`src/rtl/delay_sum_beamformer_pkg.sv`:
```
// beamformer_pkg
//   Shared definitions for the delay-and-sum beamformer slice:
//   - default parameter values (NUM_CH_DEF, SAMPLE_W_DEF, DEPTH_DEF)
//   - FSM state encoding (IDLE, ACCUM)
//   - calc_out_w(): output width that holds the sum of num_ch samples exactly
package beamformer_pkg;

    localparam int NUM_CH_DEF   = 4;
    localparam int SAMPLE_W_DEF = 16;
    localparam int DEPTH_DEF    = 16;

    typedef enum logic {
        IDLE  = 1'b0,
        ACCUM = 1'b1
    } state_t;

    // One extra bit per doubling of the channel count keeps the sum exact.
    function automatic int calc_out_w(input int sample_w, input int num_ch);
        return sample_w + $clog2(num_ch);
    endfunction

endpackage

```
`src/rtl/delay_sum_beamformer_if.sv`:
```
// delay_sum_beamformer_if
//   Bundles the frame, configuration and result signals of the beamformer.
//   Handshake: there is no back-pressure. sample_valid is a one-cycle frame
//   strobe; a strobe that arrives while busy is dropped and flagged through
//   overrun. out_valid is a one-cycle result strobe; out_data holds its value
//   until the next out_valid.
//   master: frame source / host side.  slave: the beamformer core.
//   dbg_state exposes the core FSM state.
interface delay_sum_beamformer_if #(
    parameter int NUM_CH   = beamformer_pkg::NUM_CH_DEF,
    parameter int SAMPLE_W = beamformer_pkg::SAMPLE_W_DEF,
    parameter int DEPTH    = beamformer_pkg::DEPTH_DEF
);
    localparam int OUT_W = beamformer_pkg::calc_out_w(SAMPLE_W, NUM_CH);

    logic                       sample_valid;
    logic [NUM_CH*SAMPLE_W-1:0] sample_in;
    logic                       cfg_we;
    logic [$clog2(NUM_CH)-1:0]  cfg_ch;
    logic [$clog2(DEPTH)-1:0]   cfg_delay;
    logic                       cfg_commit;
    logic                       avg_mode;
    logic                       clr_overrun;
    logic                       out_valid;
    logic [OUT_W-1:0]           out_data;
    logic                       busy;
    logic                       overrun;
    beamformer_pkg::state_t     dbg_state;

    modport master (
        output sample_valid, sample_in, cfg_we, cfg_ch, cfg_delay, cfg_commit,
               avg_mode, clr_overrun,
        input  out_valid, out_data, busy, overrun, dbg_state
    );

    modport slave (
        input  sample_valid, sample_in, cfg_we, cfg_ch, cfg_delay, cfg_commit,
               avg_mode, clr_overrun,
        output out_valid, out_data, busy, overrun, dbg_state
    );

endinterface

```
`src/rtl/delay_sum_beamformer_ring.sv`:
```
// sample_ring
//   Circular history buffer for one channel.
//   Ports: clk, rst_n (async clear of every entry), we/wr_ptr/din (write
//   port), rd_idx -> dout (asynchronous read port).
module sample_ring #(
    parameter int SAMPLE_W = 16,
    parameter int DEPTH    = 16
) (
    input  logic                     clk,
    input  logic                     rst_n,
    input  logic                     we,
    input  logic [$clog2(DEPTH)-1:0] wr_ptr,
    input  logic [SAMPLE_W-1:0]      din,
    input  logic [$clog2(DEPTH)-1:0] rd_idx,
    output logic [SAMPLE_W-1:0]      dout
);

    logic [SAMPLE_W-1:0] mem_q [DEPTH];
    logic [SAMPLE_W-1:0] mem_d [DEPTH];

    always_comb begin
        mem_d = mem_q;
        if (we) begin
            mem_d[wr_ptr] = din;
        end
    end

    // Cleared entries double as the "not yet written" value of 0.
    always_ff @(posedge clk or negedge rst_n) begin
        if (!rst_n) begin
            for (int i = 0; i < DEPTH; i++) begin
                mem_q[i] <= '0;
            end
        end else begin
            mem_q <= mem_d;
        end
    end

    assign dout = mem_q[rd_idx];

endmodule

```
`src/rtl/delay_sum_beamformer.sv`:
```
// delay_sum_beamformer
//   Stores each accepted frame of NUM_CH signed samples in per-channel ring
//   buffers, then sums one delayed sample per channel (one channel per
//   cycle) into out_data. Delays are double-buffered: cfg_we fills shadow
//   registers, cfg_commit copies them to the active set at a frame boundary.
//   Ports: clk, rst_n (async, active-low), bus (slave side of
//   delay_sum_beamformer_if).
module delay_sum_beamformer
    import beamformer_pkg::*;
#(
    parameter int NUM_CH   = NUM_CH_DEF,
    parameter int SAMPLE_W = SAMPLE_W_DEF,
    parameter int DEPTH    = DEPTH_DEF
) (
    input  logic                   clk,
    input  logic                   rst_n,
    delay_sum_beamformer_if.slave  bus
);

    localparam int CH_W  = $clog2(NUM_CH);
    localparam int PTR_W = $clog2(DEPTH);
    localparam int OUT_W = calc_out_w(SAMPLE_W, NUM_CH);

    state_t                   state_q, state_d;
    logic [CH_W-1:0]          ch_idx_q, ch_idx_d;
    logic [PTR_W-1:0]         wr_ptr_q, wr_ptr_d;
    logic [PTR_W-1:0]         shadow_q [NUM_CH];
    logic [PTR_W-1:0]         shadow_d [NUM_CH];
    logic [PTR_W-1:0]         active_q [NUM_CH];
    logic [PTR_W-1:0]         active_d [NUM_CH];
    logic                     pending_q, pending_d;
    logic                     avg_q, avg_d;
    logic signed [OUT_W-1:0]  acc_q, acc_d;
    logic signed [OUT_W-1:0]  out_data_q, out_data_d;
    logic                     out_valid_q, out_valid_d;
    logic                     overrun_q, overrun_d;

    logic                     accept;
    logic                     drop;
    logic                     last_ch;
    logic                     commit_now;
    logic [PTR_W-1:0]         rd_idx    [NUM_CH];
    logic [SAMPLE_W-1:0]      ring_dout [NUM_CH];
    logic [SAMPLE_W-1:0]      cur_sample;
    logic signed [OUT_W-1:0]  cur_ext;
    logic signed [OUT_W-1:0]  acc_sum;

    assign accept  = bus.sample_valid && (state_q == IDLE);
    assign drop    = bus.sample_valid && (state_q == ACCUM);
    assign last_ch = (ch_idx_q == CH_W'(NUM_CH - 1));

    // wr_ptr has already advanced past the newest frame during ACCUM, so
    // delay 0 lands on wr_ptr-1; PTR_W-bit arithmetic gives the mod-DEPTH wrap.
    for (genvar c = 0; c < NUM_CH; c++) begin : g_ring
        assign rd_idx[c] = wr_ptr_q - PTR_W'(1) - active_q[c];

        sample_ring #(
            .SAMPLE_W (SAMPLE_W),
            .DEPTH    (DEPTH)
        ) u_ring (
            .clk    (clk),
            .rst_n  (rst_n),
            .we     (accept),
            .wr_ptr (wr_ptr_q),
            .din    (bus.sample_in[c*SAMPLE_W +: SAMPLE_W]),
            .rd_idx (rd_idx[c]),
            .dout   (ring_dout[c])
        );
    end

    assign cur_sample = ring_dout[ch_idx_q];
    assign cur_ext    = {{CH_W{cur_sample[SAMPLE_W-1]}}, cur_sample};
    assign acc_sum    = acc_q + cur_ext;

    // FSM state register
    always_ff @(posedge clk or negedge rst_n) begin
        if (!rst_n) begin
            state_q <= IDLE;
        end else begin
            state_q <= state_d;
        end
    end

    // FSM next state
    always_comb begin
        state_d = state_q;
        case (state_q)
            IDLE:    if (bus.sample_valid) state_d = ACCUM;
            ACCUM:   if (last_ch)          state_d = IDLE;
            default:                       state_d = IDLE;
        endcase
    end

    // FSM outputs and datapath next values
    always_comb begin
        ch_idx_d    = ch_idx_q;
        wr_ptr_d    = wr_ptr_q;
        shadow_d    = shadow_q;
        active_d    = active_q;
        pending_d   = pending_q;
        avg_d       = avg_q;
        acc_d       = acc_q;
        out_data_d  = out_data_q;
        out_valid_d = 1'b0;
        overrun_d   = overrun_q;

        if (bus.cfg_we) begin
            shadow_d[bus.cfg_ch] = bus.cfg_delay;
        end

        // shadow_q is the pre-write value, so a same-cycle cfg_we is not
        // part of this commit. A deferred commit lands on the next accept.
        commit_now = accept ? (bus.cfg_commit || pending_q)
                            : ((state_q == IDLE) && bus.cfg_commit);
        if (commit_now) begin
            active_d  = shadow_q;
            pending_d = 1'b0;
        end else if (bus.cfg_commit && (state_q == ACCUM)) begin
            pending_d = 1'b1;
        end

        if (accept) begin
            wr_ptr_d = wr_ptr_q + PTR_W'(1);
            acc_d    = '0;
            ch_idx_d = '0;
            avg_d    = bus.avg_mode;
        end else if (state_q == ACCUM) begin
            acc_d    = acc_sum;
            ch_idx_d = ch_idx_q + CH_W'(1);
            if (last_ch) begin
                out_data_d  = avg_q ? (acc_sum >>> CH_W) : acc_sum;
                out_valid_d = 1'b1;
            end
        end

        // A drop in the same cycle as a clear leaves the flag set.
        if (drop) begin
            overrun_d = 1'b1;
        end else if (bus.clr_overrun) begin
            overrun_d = 1'b0;
        end
    end

    always_ff @(posedge clk or negedge rst_n) begin
        if (!rst_n) begin
            ch_idx_q    <= '0;
            wr_ptr_q    <= '0;
            for (int i = 0; i < NUM_CH; i++) begin
                shadow_q[i] <= '0;
                active_q[i] <= '0;
            end
            pending_q   <= 1'b0;
            avg_q       <= 1'b0;
            acc_q       <= '0;
            out_data_q  <= '0;
            out_valid_q <= 1'b0;
            overrun_q   <= 1'b0;
        end else begin
            ch_idx_q    <= ch_idx_d;
            wr_ptr_q    <= wr_ptr_d;
            shadow_q    <= shadow_d;
            active_q    <= active_d;
            pending_q   <= pending_d;
            avg_q       <= avg_d;
            acc_q       <= acc_d;
            out_data_q  <= out_data_d;
            out_valid_q <= out_valid_d;
            overrun_q   <= overrun_d;
        end
    end

    assign bus.out_valid = out_valid_q;
    assign bus.out_data  = out_data_q;
    assign bus.busy      = (state_q == ACCUM);
    assign bus.overrun   = overrun_q;
    assign bus.dbg_state = state_q;

endmodule

```
`src/flat_wrapper.sv`:
```
// flat-port wrapper written by rule: the top's interface ports become plain ports
module delay_sum_beamformer_flat import beamformer_pkg::*;
#(
    parameter int NUM_CH   = NUM_CH_DEF,
    parameter int SAMPLE_W = SAMPLE_W_DEF,
    parameter int DEPTH    = DEPTH_DEF
)
  (clk, rst_n, bus_sample_valid, bus_sample_in, bus_cfg_we, bus_cfg_ch, bus_cfg_delay, bus_cfg_commit, bus_avg_mode, bus_clr_overrun, bus_out_valid, bus_out_data, bus_busy, bus_overrun, bus_dbg_state);
  delay_sum_beamformer_if #(.NUM_CH(NUM_CH), .SAMPLE_W(SAMPLE_W), .DEPTH(DEPTH)) bus_i ();
  input  logic clk;
  input  logic rst_n;
  input wire logic [$bits(bus_i.sample_valid)-1:0] bus_sample_valid;
  input wire logic [$bits(bus_i.sample_in)-1:0] bus_sample_in;
  input wire logic [$bits(bus_i.cfg_we)-1:0] bus_cfg_we;
  input wire logic [$bits(bus_i.cfg_ch)-1:0] bus_cfg_ch;
  input wire logic [$bits(bus_i.cfg_delay)-1:0] bus_cfg_delay;
  input wire logic [$bits(bus_i.cfg_commit)-1:0] bus_cfg_commit;
  input wire logic [$bits(bus_i.avg_mode)-1:0] bus_avg_mode;
  input wire logic [$bits(bus_i.clr_overrun)-1:0] bus_clr_overrun;
  output wire logic [$bits(bus_i.out_valid)-1:0] bus_out_valid;
  output wire logic [$bits(bus_i.out_data)-1:0] bus_out_data;
  output wire logic [$bits(bus_i.busy)-1:0] bus_busy;
  output wire logic [$bits(bus_i.overrun)-1:0] bus_overrun;
  output wire logic [$bits(bus_i.dbg_state)-1:0] bus_dbg_state;
  assign bus_i.sample_valid = bus_sample_valid;
  assign bus_i.sample_in = bus_sample_in;
  assign bus_i.cfg_we = bus_cfg_we;
  assign bus_i.cfg_ch = bus_cfg_ch;
  assign bus_i.cfg_delay = bus_cfg_delay;
  assign bus_i.cfg_commit = bus_cfg_commit;
  assign bus_i.avg_mode = bus_avg_mode;
  assign bus_i.clr_overrun = bus_clr_overrun;
  assign bus_out_valid = bus_i.out_valid;
  assign bus_out_data = bus_i.out_data;
  assign bus_busy = bus_i.busy;
  assign bus_overrun = bus_i.overrun;
  assign bus_dbg_state = bus_i.dbg_state;
  delay_sum_beamformer #(.NUM_CH(NUM_CH), .SAMPLE_W(SAMPLE_W), .DEPTH(DEPTH)) u_core (.clk(clk), .rst_n(rst_n), .bus(bus_i));
endmodule
```
`config.mk`:
```
export PLATFORM = asap7
export DESIGN_NAME = delay_sum_beamformer_flat
export DESIGN_NICKNAME = d
export VERILOG_FILES = /design/src/rtl/delay_sum_beamformer_pkg.sv /design/src/rtl/delay_sum_beamformer_if.sv /design/src/rtl/delay_sum_beamformer_ring.sv /design/src/rtl/delay_sum_beamformer.sv /design/src/flat_wrapper.sv
export SDC_FILE = /design/constraint.sdc
export NUM_CORES = 2
export LEC_CHECK = 0
export ABC_CLOCK_PERIOD_IN_PS = 2100
export BUFFER_PORTS_ARGS = -buffer_cell BUFx4_ASAP7_75t_R
export CORE_MARGIN = 1
export CORE_UTILIZATION = 60
export CORNER = WC
export CTS_BUF_LIST = BUFx8_ASAP7_75t_R
export DETAILED_ROUTE_END_ITERATION = 12
export PLACE_DENSITY = 0.9
export SETUP_SLACK_MARGIN = 20.0
export SYNTH_ARGS = -nofsm -noshare
export SYNTH_HDL_FRONTEND = slang
export SYNTH_SLANG_ARGS = --single-unit
export TNS_END_PERCENT = 30
```
`constraint.sdc`:
```
# times in ps, capacitances in fF
create_clock -name clk -period 2100 [get_ports clk]
set_clock_uncertainty 15 [all_clocks]
set_input_delay 210 -clock clk [delete_from_list [all_inputs] [get_ports clk]]
set_output_delay 210 -clock clk [all_outputs]
set_load 3 [all_outputs]
```
### Word level (Yosys, flattened, before mapping)

Index checks and enable logic that the tools add are counted.

* $add $sub $neg: 8
* multiply operators: 0
* div/mod/pow operators: 0
* $lt $le $gt $ge: 9
* equality and inequality tests: 1
* shift operators: 0
* multiplexer cells: 40
* bitwise logic cells: 9
* reduce and logical (&&, ||, !) cells: 11

Operator list (number)
* 256-bit bitwise mux: 4
* 16-bit binary-select mux with 4-bit select: 4
* 16-bit 2-to-1 mux: 11
* 16-bit demux with 4-bit select: 1
* 18-bit 2-to-1 mux: 2
* 16-bit binary-select mux with 2-bit select: 1
* 5-bit >= comparator, second input constant: 5
* 4-bit NOT with 5-bit output: 5
* 18-bit by 16-bit adder with 18-bit output: 1
* 17-bit 2-to-1 mux: 1
* 16-bit bitwise mux: 1
* 4-bit subtractor: 4
* 1-bit 2-to-1 mux: 10
* 4-bit demux with 2-bit select: 1
* 3-bit >= comparator, second input constant: 2
* 1-bit logical AND: 6
* 2-bit NOT with 3-bit output: 2
* 2-bit nonzero test: 3
* 5-bit by 1-bit less-than comparator with 1-bit output, second input constant: 1
* 4-bit by 1-bit adder with 4-bit output, second input constant: 1
* 2-bit 2-to-1 mux: 2
* 4-bit 2-to-1 mux: 1
* 4-bit by 1-bit subtractor with 4-bit output, second input constant: 1
* 3-bit by 1-bit less-than comparator with 1-bit output, second input constant: 1
* 6 further kinds: 7

* register bits: 1103
* latch bits: 0
* bits in writable memories: 0
* bits in read-only memories: 0
* bits of input ports: 77
* output and inout port bits: 22
* logic and storage cells: 159
* memories: 0

### Logic depth before layout (Yosys ltp)

* depth in word-level cells: 12
* depth in mapped cells: 24
* mapped depth without buffers: 20

### By module

A second synthesis with hierarchy kept.

* cell total of the unflattened synthesis: 6012
* area, all modules: 870.222 µm²

Modules (own cells, without submodules)
* sample_ring: instances 4, cells each 1351, area an instance 197.194 µm², seq. area each 97.044 µm²
* delay_sum_beamformer: instances 1, cells each 608, area an instance 81.444 µm², seq. area each 29.947 µm²

### Worst setup path after synthesis

Ideal clock, no wire load.

* kind: register to register
* start: register u_core.wr_ptr_q[0]
* end: register u_core.out_data_q[12] (netlist: u_core.bus.out_data[12])
* arrival time: 1274.2 ps
* data required time: 2073.8 ps
* slack: 799.7 ps
* cell stages (with the launch flop): 24
* path buffers: 4
* period minus slack after synthesis: 1300.3 ps
* cell sequence: DFFASRHQNx1 > BUFx6f > BUFx2 > XNOR2x2 > INVx1 > FAx1 > INVx1 > AND2x2 > BUFx2 > AO33x2 > AO221x1 > AO222x2 > OR3x1 > INVx1 > FAx1 > INVx1 > MAJx2 > AO221x1 > AO21x1 > OA211x2 > XNOR2x2 > OR2x2 > OA211x2 > BUFx2

* word-level cells in the longest chain between the ends: 11
* elaborated cells between the ends (all ways): 26
* those cells by class: add/sub: 6; mux: 16; bitwise: 4

Ends and longest elaborated chain
* start: declaration: RTL line delay_sum_beamformer.sv:26 `logic [PTR_W-1:0] wr_ptr_q, wr_ptr_d;`
* start signal: assignment: RTL line delay_sum_beamformer.sv:160 `wr_ptr_q <= wr_ptr_d;`
* 4-bit by 1-bit subtractor with 4-bit output *: RTL line delay_sum_beamformer.sv:55 `assign rd_idx[c] = wr_ptr_q - PTR_W'(1) - active_q[c];`
* 4-bit subtractor: RTL line delay_sum_beamformer.sv:55
* 4-bit NOT with 5-bit output (implied by the code): RTL line delay_sum_beamformer_ring.sv:39 `assign dout = mem_q[rd_idx];`
* 16-bit binary-select mux with 4-bit select: RTL line delay_sum_beamformer_ring.sv:39
* 16-bit 2-to-1 mux (implied by the code) (2 in a row): RTL line delay_sum_beamformer_ring.sv:39
* 16-bit binary-select mux with 2-bit select *: RTL line delay_sum_beamformer.sv:71 `assign cur_sample = ring_dout[ch_idx_q];`
* 16-bit 2-to-1 mux (implied by the code) * (2 in a row): RTL line delay_sum_beamformer.sv:71
* 18-bit by 16-bit adder with 18-bit output *: RTL line delay_sum_beamformer.sv:73 `assign acc_sum = acc_q + cur_ext;`
* 17-bit 2-to-1 mux *: RTL line delay_sum_beamformer.sv:131 `out_data_d = avg_q ? (acc_sum >>> CH_W) : acc_sum;`
* end signal: assignment: RTL line delay_sum_beamformer.sv:166 `out_data_q <= out_data_d;`
* end: declaration: RTL line delay_sum_beamformer.sv:34 `logic signed [OUT_W-1:0] out_data_q, out_data_d;`

Mark *: on every way between the ends. The rest lies on a longest branch, timed or not. The select of a mux whose other input is x is not followed.
A chain may end at the register's enable or synchronous reset.

### Worst setup path in the final report

* start: register u_core.wr_ptr_q[0]
* end: register u_core.out_data_q[16] (netlist: u_core.bus.out_data[16])

The elaborated chain is that of the path after synthesis.

==> impl_metrics.csv <==
group,metric,value,unit
outcome,status,"complete, no violations",
global_routing,grt_overflow,0,
critical_path,critPathKind,"reg -> reg",
job,cap_violations,0,
critical_path,end_kind,"register",
yosys,synthCells,5719,
yosys,synth-warning-count,1,
detailed_routing,drtPass1Iterations,5,
global_routing,busiest_layer,"M2",
yosys,synth_async_sr_flop_share,1.000,
floorplanning,coreArea,1392,sq um
floorplanning,io_pins,99,
global_routing,grt_pass1_wl,30.00,mm
sta,setup_viol,0,
critical_path,r2r-end,"u_core.bus.out_data[16]",
yosys,synth.yosys.seq_area_share,0.4979,
sta,tightestPinTransition,286.5,ps
floorplanning,die-area,1553,sq um
placement,portBuffers,98,
detailed_routing,via_per_inst,8.244,
sta,relSlewSlack,0.1048,
critical_path,reg2regPathDepth,21,
sta,hold_violations,0,
sta,tns,0,ps
sta,final.min_clock_period,1460,ps
finish,final_common_cell,"AO21x1",
floorplanning,die_w,39.41,microns
clock_network,post-cts-setup-buffers,0,
clock_network,clockRootBuffer,"BUFx8",
finish,regArea,418.1,sq um
sta,holdWs,47.66,ps
yosys,synth_seq_cells,1103,
critical_path,cp_data_required_time,2206,ps
floorplanning,rows,138,
clock_network,cts_buffers,136,
worst_hold_path,hp-class,"in -> async",
detailed_routing,wl,19.89,mm
yosys,syn-cell-area,839.7,sq um
clock_network,htreeDepth,4,
critical_path,critPathLaunchType,"register",
clock_network,clkLatencyLatePin,163,ps
yosys,synth.avg_cell_area,0.1468,sq um
detailed_routing,ant_nets,0,
detailed_routing,drc_errors,0,
finish,area_growth,8.655,%
finish,diodes,0,
global_routing,grt_use_m2,0.3479,
sta,maxSlewViolCount,0,
global_routing,grt_max_degree,85,
critical_path,cp_max_fo,23,
placement,hpwl,12.43,mm
floorplanning,initial_core_util,0.6031,
finish,final_cell_mix,"AO21x1 (1142), DFFASRHQNx1 (1103), TIEHIx1 (1103)",
critical_path,r2r_setup_slack,640,ps
global_routing,grtUsagem4,0.05875,
finish,nNetsFinal,6752,
finish,drive_gt1_frac,0.1796,
clock_network,clk_pin_slew,23,ps
yosys,synthDistinctLibCells,44,
detailed_routing,route.vias.total,58590,
detailed_routing,drt_iter0_markers,2266,
sta,rsz0062_at_grt,"no",
placement,place_congestion,0.6184,
global_routing,grt_use_total,0.1509,
detailed_routing,wl_per_cell,2.799,microns
clock_network,cts_tree,"done",
clock_network,ctsHoldBuffers,0,
sta,max_freq,684.7,MHz
yosys,synth_ff_type,"DFFASRHQNx1",
clock_network,cts_resized,0,
clock_network,cts.sinks,1103,
global_routing,grtUsagem3,0.3062,
clock_network,clockBufferDepth,3,
sta,min_period_over_period,0.6954,
global_routing,first_global_vias,52270,
critical_path,arrival,1567,ps
critical_path,reg2reg_from,"u_core.wr_ptr_q[0]",
finish,multi_input_area,376.5,sq um
placement,placed_area,880.4,sq um
floorplanning,die_y,39.41,microns
finish,stdcell_area,912.4,sq um
finish,fill_cells,6195,
stage by stage:
step	worst slack [ps]	std cells	utilization
2_1_floorplan	799.7	6821	-
3_3_place_gp	707.3	6874	0.6323
3_5_place_dp	684.7	6874	0.6323
4_1_cts	671.6	7106	0.6553
5_1_grt	618.1	7106	0.6553
6_report	639.6	7106	0.6553
metal layers:
| layer | part of all wire | wire length [microns] | up-vias |
|---|---|---|---|
| M3 | 0.49 | 9838 | 6140 |
| M5 | 0.031 | 624 | 24 |
| M7 | 0 | 0 | - |
| M2 | 0.27 | 5353 | 31880 |
| M4 | 0.20 | 4041 | 519 |
| M1 | - | - | 20020 |
| M6 | 0.0017 | 34 | 0 |
worst max-delay path by stage:
stage | start | endpoint | slack [ps] | cells after the start
floorplan | u_core.wr_ptr_q[0] | u_core.bus.out_data[12] | 800 | 23
global placement | u_core.wr_ptr_q[1] | u_core.bus.out_data[16] | 707 | 21
detailed placement | u_core.wr_ptr_q[1] | u_core.bus.out_data[16] | 685 | 21
CTS | u_core.wr_ptr_q[0] | u_core.bus.out_data[16] | 672 | 21
global route | u_core.wr_ptr_q[0] | u_core.bus.out_data[16] | 618 | 21
finish | u_core.wr_ptr_q[0] | u_core.bus.out_data[16] | 640 | 21
sequential cells by signal (all words and copies together) (netlist names):
| register | count |
|---|---|
| u_core.g_ring.u_ring.mem_q | 1024 |
| u_core.acc_q | 18 |
| u_core.bus.out_data | 18 |
| u_core.active_q | 16 |
| u_core.shadow_q | 16 |
| u_core.wr_ptr_q | 4 |
| u_core.ch_idx_q | 2 |
| u_core.avg_q | 1 |
| u_core.bus.busy | 1 |
| u_core.bus.out_valid | 1 |
| u_core.bus.overrun | 1 |
| u_core.pending_q | 1 |
synthesized netlist by cell type (all sizes together) (61+ instances only):
| cell | count | area share |
|---|---|---|
| NOR2 | 1044 | 0.11 |
| NAND2 | 470 | 0.049 |
| AO33 | 81 | 0.014 |
| BUF | 483 | 0.044 |
| OAI21 | 62 | 0.0086 |
| AO21 | 1142 | 0.12 |
| OR2 | 64 | 0.0067 |
| DFFASRHQN | 1103 | 0.50 |
| OA211 | 208 | 0.029 |
| AOI21 | 61 | 0.0085 |
| AND2 | 343 | 0.036 |
| OR3 | 134 | 0.014 |
| INV | 190 | 0.0099 |
worst max-delay path, stage by stage, from the launching register on:
cell and delay (ps):
DFFASRHQNx1 99, BUFx2 81, NAND2x1 53, XNOR2x2 74, FAx1 71, BUFx2 79, INVx1 138, AND2x2 111
AO33x2 70, OA211x2 41, OR4x1 46, OA31x2 61, INVx1 21, FAx1 49, INVx1 34, MAJx2 53
AO221x1 51, AO21x1 52, OA211x2 62, OA31x2 41, XOR2x2 57, OA211x2 41
kinds of logic after synthesis:
group | after synthesis | synth area share
other cells | 1 | 0.00005209
compound gates | 1723 | 0.2092
simple gates | 2143 | 0.2245
fa+ha+maj | 19 | 0.003750
flops | 1103 | 0.4979
xor+xnor | 57 | 0.01092
buf+inv | 673 | 0.05365
final cells by class:
cell class	count	share of cell area
Clock buffer	159	0.03049
Tie cell	1103	0.05288
Sequential cell	1103	0.4583
Clock inverter	73	0.004570
Tap cell	346	0.01106
Inverter	190	0.009108
Multi-Input combinational cell	3942	0.4127
Timing Repair Buffer	190	0.02098
Power is not shown: default switching activity piles up to over one toggle a cycle in this logic, so the estimate is an artifact.
